<file path="src/rtl/snake_direction_ctrl.sv">
// Button conditioner for the snake game: synchronize, debounce, turn presses into
// one-hot direction requests and commit one per snake step. Optional: SNAKE_DIR_QUEUE2_EN.
module snake_direction_ctrl #(
  parameter int DEBOUNCE_CYCLES = 1064700
) (
  input  logic       i_Clk,
  input  logic       i_Rst,
  input  logic [3:0] i_Buttons,
  input  logic       i_SnakeStep,
  input  logic       i_GameOver,
  output logic [3:0] o_Direction,
  output logic       o_Pending,
  output logic       o_Start
);

  localparam int                  CNT_W    = $clog2(DEBOUNCE_CYCLES + 1);
  localparam logic [CNT_W-1:0]    CNT_LAST = CNT_W'(DEBOUNCE_CYCLES - 1);
  localparam logic [CNT_W-1:0]    CNT_MAX  = '1;
  localparam logic [CNT_W-1:0]    CNT_ONE  = CNT_W'(1);

  typedef enum logic [1:0] {S_IDLE, S_RUN, S_DEAD} state_t;

  function automatic logic [3:0] opposite(input logic [3:0] d);
    return {d[2], d[3], d[0], d[1]};
  endfunction

  state_t           state_q, state_d;
  logic [3:0]       sync1, sync2, deb, deb_d;
  logic [CNT_W-1:0] cnt [4];
  logic [3:0]       press, cand, dir_q, head, ref_dir;
  logic             cand_valid, start_q, pending, run_live, pop, room, accept, clear_buf;

  // Synchronizer and debouncer: all four buttons share one process.
  always_ff @(posedge i_Clk) begin
    // NOTE: sequential state uses non-blocking assignments so every flop samples
    // the pre-edge values, independent of statement order.
    if (!i_Rst) begin
      sync1 <= '0;
      sync2 <= '0;
      deb   <= '0;
      deb_d <= '0;
      for (int b = 0; b < 4; b++) cnt[b] <= '0;
    end else begin
      sync1 <= i_Buttons;
      sync2 <= sync1;
      deb_d <= deb;
      for (int b = 0; b < 4; b++) begin
        if (sync2[b] == deb[b]) begin
          cnt[b] <= '0;
        end else if (cnt[b] == CNT_LAST) begin
          deb[b] <= sync2[b];
          cnt[b] <= '0;
        end else if (cnt[b] != CNT_MAX) begin
          cnt[b] <= cnt[b] + CNT_ONE;
        end
      end
    end
  end

  assign press      = deb & ~deb_d;
  assign cand_valid = |press;

  // Simultaneous presses collapse to one candidate: up > down > left > right.
  always_comb begin
    // NOTE: every combinational output gets a default first, so no path infers a latch.
    cand = '0;
    if      (press[0]) cand = 4'b0001;
    else if (press[1]) cand = 4'b0010;
    else if (press[2]) cand = 4'b0100;
    else if (press[3]) cand = 4'b1000;
  end

  assign run_live  = (state_q == S_RUN) && !i_GameOver;
  assign clear_buf = (state_q != S_RUN) || i_GameOver;
  assign pop       = run_live && i_SnakeStep && pending;
  assign accept    = run_live && cand_valid && (cand != ref_dir) &&
                     (cand != opposite(ref_dir)) && room;

`ifdef SNAKE_DIR_QUEUE2_EN
  logic [3:0] q0, q1, q0_n, q1_n;
  logic [1:0] q_cnt, q_cnt_n;

  assign pending = (q_cnt != 2'd0);
  assign head    = q0;
  assign room    = (q_cnt != 2'd2) || pop;

  // The request is checked against whatever will be last in line after this edge.
  always_comb begin
    ref_dir = dir_q;
    if      (q_cnt == 2'd2) ref_dir = q1;
    else if (q_cnt == 2'd1) ref_dir = q0;
  end

  always_comb begin
    q0_n    = q0;
    q1_n    = q1;
    q_cnt_n = q_cnt;
    if (pop) begin
      q0_n    = q1;
      q1_n    = '0;
      q_cnt_n = q_cnt - 2'd1;
    end
    if (accept) begin
      if (q_cnt_n == 2'd0) q0_n = cand;
      else                 q1_n = cand;
      q_cnt_n = q_cnt_n + 2'd1;
    end
  end

  always_ff @(posedge i_Clk) begin
    if (!i_Rst || clear_buf) begin
      q0    <= '0;
      q1    <= '0;
      q_cnt <= '0;
    end else begin
      q0    <= q0_n;
      q1    <= q1_n;
      q_cnt <= q_cnt_n;
    end
  end
`else
  logic [3:0] pend_dir;
  logic       pend_valid;

  assign pending = pend_valid;
  assign head    = pend_dir;
  assign room    = 1'b1;
  assign ref_dir = pop ? pend_dir : dir_q;

  // Last accepted request wins over an uncommitted one.
  always_ff @(posedge i_Clk) begin
    if (!i_Rst || clear_buf) begin
      pend_dir   <= '0;
      pend_valid <= 1'b0;
    end else if (accept) begin
      pend_dir   <= cand;
      pend_valid <= 1'b1;
    end else if (pop) begin
      pend_valid <= 1'b0;
    end
  end
`endif

  always_ff @(posedge i_Clk) begin
    if (!i_Rst) begin
      dir_q   <= '0;
      start_q <= 1'b0;
    end else begin
      start_q <= 1'b0;
      if (state_q == S_IDLE && cand_valid) begin
        dir_q   <= cand;
        start_q <= 1'b1;
      end else if (pop) begin
        dir_q <= head;
      end
    end
  end

  always_ff @(posedge i_Clk) begin
    if (!i_Rst) state_q <= S_IDLE;
    else        state_q <= state_d;
  end

  always_comb begin
    state_d = state_q;
    unique case (state_q)
      S_IDLE:  if (cand_valid) state_d = S_RUN;
      S_RUN:   if (i_GameOver) state_d = S_DEAD;
      S_DEAD:  state_d = S_DEAD;
      default: state_d = S_IDLE;
    endcase
  end

  always_comb begin
    o_Direction = dir_q;
    o_Pending   = pending;
    o_Start     = start_q;
  end

endmodule

</file>
<file path="config.mk">
export PLATFORM = ihp-sg13g2
export DESIGN_NAME = snake_direction_ctrl
export DESIGN_NICKNAME = d
export VERILOG_FILES = /design/src/rtl/snake_direction_ctrl.sv
export SDC_FILE = /design/constraint.sdc
export NUM_CORES = 1
export LEC_CHECK = 0
export BUFFER_PORTS_ARGS = -buffer_cell sg13g2_buf_2
export CAP_MARGIN = 20
export CORE_MARGIN = 20
export CORE_UTILIZATION = 25
export CTS_CLUSTER_SIZE = 8
export DETAILED_ROUTE_END_ITERATION = 8
export GPL_ROUTABILITY_DRIVEN = 1
export PLACE_DENSITY_LB_ADDON = 0.05
export SYNTH_ARGS = -nofsm -noshare
export SYNTH_HDL_FRONTEND = slang
export SYNTH_SLANG_ARGS = --single-unit
</file>
<file path="constraint.sdc">
create_clock -name i_Clk -period 2.2 [get_ports i_Clk]
set_input_delay 0.11 -clock i_Clk [delete_from_list [all_inputs] [get_ports i_Clk]]
set_output_delay 0.11 -clock i_Clk [all_outputs]
set_load 0.1 [all_outputs]
</file>
Word level (Yosys, flattened, before mapping)
Memory sizes are Yosys's and may differ from the RTL's.
Cells that the tools add are included.
{"block": "totals", "regBits": 28, "mem_bits_rw": 84, "inputBits": 8, "out_inout_bits": 6, "wordCells": 146, "memories": 1}
{"block": "classes", "add_sub_neg": 4, "eq_ne": 19, "mux": 73, "bitwise_logic": 18, "reduce_logical": 19}
{"memory": "cnt", "words": 4, "word_bits": 21, "rd": 4, "rd_clocked_by_memory_dff": 0, "wr": 4, "line": "29", "rtl": "logic [CNT_W-1:0] cnt [4];"}
{"cell": "$mux 21", "n": 12}
{"cell": "$add 21x1->21 const B", "n": 4}
{"cell": "$eq 21x21->1 const B", "n": 4}
{"cell": "$ne 21x21->1 const B", "n": 4}
{"cell": "$mux 1", "n": 52}
{"cell": "$mux 4", "n": 6}
{"cell": "$or 1x1->1", "n": 12}
{"cell": "$reduce_and 2->1", "n": 5}
{"cell": "$ne 4x4->1", "n": 2}
{"cell": "$logic_and 1x1->1", "n": 7}
{"cell": "$pmux 2 s3", "n": 1}
{"cell": "$and 4x4->4", "n": 1}
{"cell": "$eq 1x1->1", "n": 4}
{"cell": "$mux 2", "n": 2}
{"cell": "$ne 2x2->1 const B", "n": 2}
{"cell": "$not 1->1", "n": 4}
{"cell": "$not 4->4", "n": 1}
{"cell": "$reduce_or 4->1", "n": 1}
{"cell": "$eq 2x1->1 const B", "n": 1}
{"cell": "$eq 2x2->1 const B", "n": 1}
{"cell": "$logic_not 1->1", "n": 2}
{"cell": "$logic_not 2->1", "n": 1}
{"cell": "$logic_or 1x1->1", "n": 2}
{"cell": "$ne 2x1->1 const B", "n": 1}
{"cell": "$reduce_bool 2->1", "n": 1}

Depth between registers and ports, before layout
Gate-level depths: netlist of run 1.
{"block": "logic_depth", "ltp_word": 10, "mapped_depth": 11, "depth_no_buf": 8}

Least setup slack after synthesis of run 1
OpenSTA, ideal clock, no wires.
{"block": "synth_path", "path_kind": "flip-flop to flip-flop", "startpoint": "register pend_valid (netlist: o_Pending)", "endpoint": "register pend_dir[0] (netlist: head[0])", "setup_ps": 128, "arrival_ps": 1558, "required_ps": 2072, "slack_ps": 513, "path_stages_with_launch": 10, "path_buffers": 1, "period_less_slack_ps": 1687, "cell_sequence": "dfrbpq_1 -> nand2_1 -> nor3_2 -> mux2_1 -> mux2_1 -> a22oi_1 -> a22oi_1 -> buf_1 -> nand3_1 -> o21ai_1"}
{"block": "synth_via", "elab_chain_cells": 5, "elab_cells_between_ends": 6, "cone_classes": "2 x eq/ne; 1 x mux; 3 x reduce/logical"}
{"element": "start, declared", "line": "123", "rtl": "logic pend_valid;"}
{"element": "start signal, assigned", "line": "134", "rtl": "pend_valid <= 1'b0;"}
{"element": "start signal, assigned", "line": "137", "rtl": "pend_valid <= 1'b1;"}
{"element": "start signal, assigned", "line": "139", "rtl": "pend_valid <= 1'b0;"}
{"element": "$logic_and 1x1->1 *", "line": "75", "rtl": "assign pop = run_live && i_SnakeStep && pending;"}
{"element": "$mux 4 *"}
{"element": "$ne 4x4->1", "line": "76", "rtl": "assign accept = run_live && cand_valid && (cand != ref_dir) &&"}
{"element": "$logic_and 1x1->1", "line": "76"}
{"element": "$logic_and 1x1->1 *", "line": "76"}
{"element": "end signal, assigned", "line": "136", "rtl": "pend_dir <= cand;"}
{"element": "end, declared", "line": "122", "rtl": "logic [3:0] pend_dir;"}
Mark *: on every way between the ends. The rest lies on a longest branch, timed or not.
A chain may end at the register's enable or synchronous reset.

==> key figures, run 1 <==
Synth
  • Flops & latches, synth: 112
  • Yosys synthesis warning count: 1
  • Synth cell types: 30
  • Syn_area_per_cell: 17.6 um^2
  • Most used flip-flop cell after synthesis: dfrbpq_1
  • Proportion of synthesized chip area in sequential cells: 54.4%
  • Synthesized netlist cell count: 574
  • Cell area after synthesis: 10100 um^2

Pwr
  • Leakage power: 1770 nW
  • Power density over the cells: 380 nW/um^2
  • Worst vdd rail ir drop: 4500 uV

Floorplan
  • Tap cell count: 0
  • Starting utilization of the core area: 25.6%
  • Floorplan die area: a little under 60000 um^2
  • Number of I/O pins: 14
  • Y dimension of the die: 241 um
  • Cell row count: 52
  • Core area: 39400 um^2
  • Chip width: 241 um

Setup path
  • Largest driver fanout on the critical path: 8
  • Worst setup path class: register to register
  • Data arrival time at the worst-slack endpoint: roughly 2.1 ns
  • Startpoint Class: register
  • Worst endpoint required time: 2.37 ns
  • Kind of end point of the critical path: register

Outcome
  • Failing checks: fanout limit
  • Result of the run: finished, violations left

Global routing
  • Antenna violations before repair: 0
  • First-pass GRT wire length: between 20000 and 30000 um
  • Global-route total usage across every layer: about 3.7%
  • Remaining global-route overflow: 0
  • Vias in the first global route: 4212
  • Pin count of the biggest net entering global routing: 17

CTS
  • Buffers from clock root to sink, at most: 2
  • Maximum level of the CTS H-tree: 4
  • Sinks on the clock net: roughly 110
  • Total CTS buffers: 17
  • Cell chosen for the clock root: buf_8
  • Clock latency on the worst-skew pair: 0.30 ns
  • Clock-pin slew reported for the worst setup and hold paths after clock tree synthesis: about 0.03 ns
  • Setup Fix Bufs, Post-CTS: 0
  • Post-cts sizing count: 0
  • TritonCTS clock tree: built

Detailed routing
  • WL Metal2: 8320 um
  • Initial drt markers: approximately 110
  • Detailed Routing Iterations Pass 1: 4
  • Vias per cell: 5.48
  • Average detailed-routed wire length per instance: between 20 and 25 um
  • Routed wire length on Metal3: 6890 um
  • Metal4 wire length: between 40 and 50 um
  • WL final: 15300 um
  • Final routed DRC violation total: 0
  • Via count: 3935
  • Final antenna-violating net count: 0

STA
  • Final setup violation count: 0
  • Setup repair after global routing missed its margin: false
  • Number of max-slew violations in the final report: 0
  • Transition time of the tightest slew-check pin: 0.355 ns
  • Final period util: just under 90%
  • Pins over their fanout limit: 1
  • Worst slew margin: 85.8%
  • Smallest hold slack: 0.0299 ns
  • Maximum achievable frequency: 0.517 GHz
  • Minimum clock period: 1.94 ns
  • Skew final: 0.00541 ns
  • Final count of hold timing violations: 0
  • Post-route setup TNS: 0 ns

Finish
  • Share of final-layout standard cells stronger than drive strength 1: 5.15%
  • Layout Nets: 728
  • Synthesis-to-finish area growth: 17.2%
  • Antenna Diode Count: 0
  • Filler cell count in the final layout: 2630

Flow run
  • Max_cap viols: 0

Hold path
  • Class of the tightest hold or removal check: input port to register

Place
  • Final weighted congestion in routability-driven placement: 0.457
  • HPWL after detailed placement: 11200 um
  • Port Buffers: 13
-- path summary, 6_finish.rpt --
| check | startpoint | endpoint | slack, ns | cells after the start |
|---|---|---|---|---|
| worst min-delay path | i_GameOver | state_q[1] | 0.03 | 3 |
| worst max register to register | cnt[3][0] | cnt[3][0] | 0.26 | 8 |
| worst min register to register | sync1[0] | sync2[0] | 0.26 | 1 |
| worst max-delay path | cnt[3][0] | cnt[3][0] | 0.26 | 8 |
-- report_power, final --
part | switching [mW] | total (mW) | internal (mW)
Combinational | 0.0379 | 0.0529 | 0.0149
Clock | 0.582 | 1.67 | 1.09
Sequential | 0.00281 | 2.77 | 2.76
-- area by class of cell --
class	count	area [um^2]	area share [%]
flip-flops and latches	112	5490	46.4
clock buffers	17	749	6.33
inverters	17	92.5	0.782
repair buffers	48	439	3.71
multi-input cells	412	4250	35.9
tie cells	112	813	6.87
-- layout by cell type (no fill, tap or decap), types with 13 or more instances in the layout --
cell type,instances
a21oi_1,86
buf_16,16
nor3_1,15
inv_1,17
tiehi,112
nand4_1,17
xor2_1,35
xnor2_1,36
nand2_1,39
dfrbpq_1,112
nor2b_1,16
nand3_1,28
and2_1,25
nor2_1,38
buf_1,27
buf_2,13
-- per-layer routing --
layer / part of all wire, % / vias to the layer above / GRT usage (%)
Metal4: 0.27 / 2 / 0
Metal5: 0.046 / - / 0
Metal2: 55 / 1698 / 8.77
Metal1: - / 2224 / -
Metal3: 45 / 11 / 6.41
-- registers in the layout, indices dropped and copies added (netlist names) --
register / cells
cnt: 84
deb: 4
deb_d: 4
head: 4
o_Direction: 4
o_Pending: 1
o_Start: 1
state_q: 2
sync1: 4
sync2: 4
-- cell families after synthesis --
family | Yosys count | share of synthesized area [%]
simple gates | 227 | 20.8
flops | 112 | 54.4
compound gates | 108 | 9.99
xor+xnor | 71 | 10.2
buf+inv | 49 | 3.45
mux | 6 | 1.08
other cells | 1 | 0.0719
-- through the flow --
step           utilization [%]  worst slack, ns  instances  instance area, um^2  power (mW)
2_1_floorplan                -            0.513        685                10900        2.83
3_3_place_gp              27.9            0.341        696                11000        2.84
3_5_place_dp              27.9            0.279        696                11000        2.84
4_1_cts                   30.0            0.261        718                11800        4.56
5_1_grt                   30.0           0.0855        718                11800        4.64
6_report                  30.0            0.265        718                11800        4.49
-- synthesized netlist by cell type (2+ instances only) --
cell	number	area share, %
a22oi_1	5	0.54
nand2_1	39	2.8
nor4_2	2	0.43
nand2b_1	11	0.99
nand3b_1	7	0.88
or2_1	4	0.36
nor4_1	8	0.86
nand3_1	28	2.5
nor3_1	15	1.3
buf_4	2	0.29
and4_1	12	1.7
a21oi_1	86	7.7
xor2_1	35	5.0
a21o_1	4	0.50
nor2_1	38	2.7
dfrbpq_1	112	54
nor2b_1	16	1.4
o21ai_1	12	1.1
inv_1	17	0.92
and2_1	25	2.2
mux2_1	6	1.1
xnor2_1	36	5.2
buf_1	25	1.8
buf_2	5	0.45
and3_1	3	0.38
nand4_1	17	1.8
-- worst max-delay path: stages, from the launching register on --
cell	delay (ns)
dfrbpq_1	0.23
and4_1	0.19
nand4_1	0.27
nor4_2	0.26
and3_2	0.22
nand3_1	0.28
buf_1	0.17
buf_4	0.11
a21oi_1	0.07
-- timing repair --
item / 4_1_cts / 5_1_grt
endpoints found under the hold margin: 5 / 0
endpoints found under the setup margin: 0 / 0
hold buffers: 5 / 0
Power figures use the tool's default switching activity.
==> run 2, diff against run 1 <==
Settings changed: ABC_AREA from default to 1.
==> run 2 against run 1 <==
Effect of this change: the flow still finishes with violations (fanout limit); clock skew is 0.0017 ns lower; via count is 3.5% higher; sequential cell count stayed put; largest cell class unchanged; combinational power is 3% higher; largest power group unchanged; maximum frequency is 1.7% higher; critical endpoint is now cnt[3][19]; area after synthesis is 1.5% higher; critical path type unchanged.
==> key figures, run 2 <==
Outcome
  • Result of the run: finished, violations left
  • Failing checks: fanout limit

Detailed routing
  • Detailed Routing Iterations Pass 1: 4 (unchanged)
  • WL final: 15300 um (+0.64%)
  • Metal4 wire length: 59 um (+44%)
  • Initial drt markers: 99 (-12%)
  • Vias per cell: 5.19 (-5.4%)
  • Routed wire length on Metal3: 6560 um (-4.7%)
  • Final routed DRC violation total: 0 (unchanged)
  • Average detailed-routed wire length per instance: 19.6 um (-8.0%)
  • WL Metal2: 8730 um (+4.9%)
  • Final antenna-violating net count: 0 (unchanged)
  • Via count: 4071 (+3.5%)

Floorplan
  • Y dimension of the die: 242 um (+0.63%)
  • Core area: 39700 um^2 (+0.72%)
  • Number of I/O pins: 14 (unchanged)
  • Tap cell count: 0 (unchanged)
  • Starting utilization of the core area: 25.8% (+0.20 points)
  • Chip width: 242 um (+0.63%)
  • Cell row count: 52 (unchanged)
  • Floorplan die area: 58800 um^2 (+1.3%)

Setup path
  • Worst endpoint required time: 2.37 ns (about the same)
  • Startpoint Class: register
  • Largest driver fanout on the critical path: 8 (unchanged)
  • Worst setup path class: register to register
  • Kind of end point of the critical path: register
  • Data arrival time at the worst-slack endpoint: 2.08 ns (-0.02 ns)

Synth
  • List of most frequent post-synthesis cells: dfrbpq_1, a21oi_1, inv_1
  • Proportion of synthesized chip area in sequential cells: 53.6% (-0.81 points)
  • Synth cell types: 31 (+3.3%)
  • Area contributors post-synth: dfrbpq_1, a21oi_1, xnor2_1, inv_1, nand2_1
  • Cell taking the most area after synthesis: dfrbpq_1
  • Syn_area_per_cell: 16.3 um^2 (-7.2%)
  • Synthesized netlist cell count: 628 (+9.4%)
  • Flops & latches, synth: 112 (unchanged)
  • Library cell with the highest instance count after synthesis: dfrbpq_1
  • Fraction of post-synthesis cell area in the top cell type by area: 53.6% (-0.81 points)
  • Most used flip-flop cell after synthesis: dfrbpq_1
  • Yosys synthesis warning count: 1 (unchanged)
  • Cell area after synthesis: 10200 um^2 (+1.5%)

Global routing
  • Antenna violations before repair: 0 (unchanged)
  • First-pass GRT wire length: 25900 um (+1.5%)
  • Vias in the first global route: 4323 (+2.6%)
  • Pin count of the biggest net entering global routing: 17 (unchanged)
  • Global-route total usage across every layer: 3.80% (+0.061 points)
  • Remaining global-route overflow: 0 (unchanged)

Place
  • Cell area after placement: 11200 um^2 (+1.5%)
  • Final weighted congestion in routability-driven placement: 0.462 (+0.98%)
  • Worst setup slack after placement: 0.206 ns (-0.0728 ns)
  • HPWL after detailed placement: 11900 um (+6.1%)
  • Port Buffers: 13 (unchanged)

CTS
  • Total CTS buffers: 17 (unchanged)
  • Clock latency on the worst-skew pair: 0.30 ns (about the same)
  • Sinks on the clock net: 112 (unchanged)
  • Cell chosen for the clock root: buf_8
  • TritonCTS clock tree: built
  • Buffers from clock root to sink, at most: 2 (unchanged)
  • Maximum level of the CTS H-tree: 4 (unchanged)
  • Post-cts sizing count: 0 (unchanged)
  • Clock-pin slew reported for the worst setup and hold paths after clock tree synthesis: 0.03 ns (about the same)

Pwr
  • Leakage power: 1760 nW (about the same)
  • Worst vdd rail ir drop: 5730 uV (+27%)
  • Total Power: 4.49 mW (about the same)
  • Power density over the cells: 374 nW/um^2 (-1.5%)

Finish
  • Layout Nets: 795 (+9.2%)
  • Max FFs per register: 84 (unchanged)
  • Synthesis-to-finish area growth: 17.2% (about the same)
  • Most frequent cells in the layout: dfrbpq_1, tiehi, a21oi_1, inv_1, nand2_1
  • Register with the highest flop count: cnt
  • Design area: 12000 um^2 (+1.5%)
  • Antenna Diode Count: 0 (unchanged)
  • Share of final-layout standard cells stronger than drive strength 1: 8.03% (+2.9 points)

Hold path
  • Class of the tightest hold or removal check: input port to register

STA
  • Minimum clock period: 1.90 ns (-0.0324 ns)
  • Worst slew margin: 86.2% (+0.40 points)
  • Pins over their fanout limit: 1 (unchanged)
  • Skew final: 0.00368 ns (-0.00174 ns)
  • Final count of hold timing violations: 0 (unchanged)
  • Setup repair after global routing missed its margin: false
  • Transition time of the tightest slew-check pin: 0.345 ns (-0.0101 ns)
  • Final setup violation count: 0 (unchanged)
  • Number of max-slew violations in the final report: 0 (unchanged)
  • Final period util: 86.5% (-1.5 points)
  • Final worst setup slack: 0.297 ns (+0.0324 ns)
  • Maximum achievable frequency: 0.525 GHz (+1.7%)
  • Post-route setup TNS: 0 ns (unchanged)

Flow run
  • Max_cap viols: 0 (unchanged)
==> run 2: final timing paths <==
| path | start | slack, ns | end | depth (start not counted) |
|---|---|---|---|---|
| setup / recovery | cnt[3][0] | 0.30 | cnt[3][19] | 13 |
| hold / removal | i_Rst | 0.03 | deb_d[1] | 3 |
| setup reg to reg | cnt[3][0] | 0.30 | cnt[3][19] | 13 |
| hold reg to reg | sync1[0] | 0.26 | sync2[0] | 2 |
==> run 2: area by class of cell <==
type,count,area (um^2)
fill,2685,27700
sequential,112,5490
multi-input combinational,406,4040
tie,112,813
clock buffer,17,749
inverter,88,484
timing repair buffer,50,437
==> run 2: what timing repair did <==
item,CTS,global route
endpoints found under the hold margin,4,0
endpoints found under the setup margin,0,7
setup buffers,0,2
hold buffers,4,0
==> run 2: routing by layer <==
layer | share of wire (%) | vias up | GRT usage [%]
Metal1 | - | 2344 | -
Metal2 | 57 | 1716 | 9.42
Metal3 | 43 | 11 | 6.13
Metal4 | 0.38 | 0 | 0
Metal5 | 0 | - | 0
==> run 2: stage by stage <==
| step | instances | hold WS (ns) | utilization (%) |
|---|---|---|---|
| floorplan | 739 | 0.193 | - |
| global placement | 762 | 0.245 | 28.1 |
| detailed placement | 762 | 0.249 | 28.1 |
| CTS | 783 | 0.0252 | 30.2 |
| global route | 785 | 0.0293 | 30.2 |
| finish | 785 | 0.0299 | 30.2 |
==> run 2: power breakdown <==
group	internal (mW)	total [mW]	switching, mW
combinational	0.0138	0.0544	0.0405
clock	1.09	1.67	0.575
sequential	2.76	2.77	0.00305
==> run 2: worst max-delay path, stage by stage (launching register included) <==
cell      delay (ns)
dfrbpq_1        0.21
nand2_2         0.08
nor2_2          0.09
nand3_1         0.15
nor2_2          0.11
nand3_1         0.10
nor2b_1         0.08
nand4_1         0.15
nor2_1          0.15
nand2_1         0.13
nor2_2          0.08
nand2_1         0.20
buf_1           0.18
a21oi_1         0.09
==> run 2: kinds of logic after synthesis <==
family / Yosys count / synth area share, %
DFF: 112 / 53.6
and+or+nand+nor: 219 / 19.0
other: 1 / 0.0708
xor gates and xnor gates: 61 / 8.64
AOI/OAI and AO/OA: 126 / 11.7
buffers and inverters: 109 / 6.99
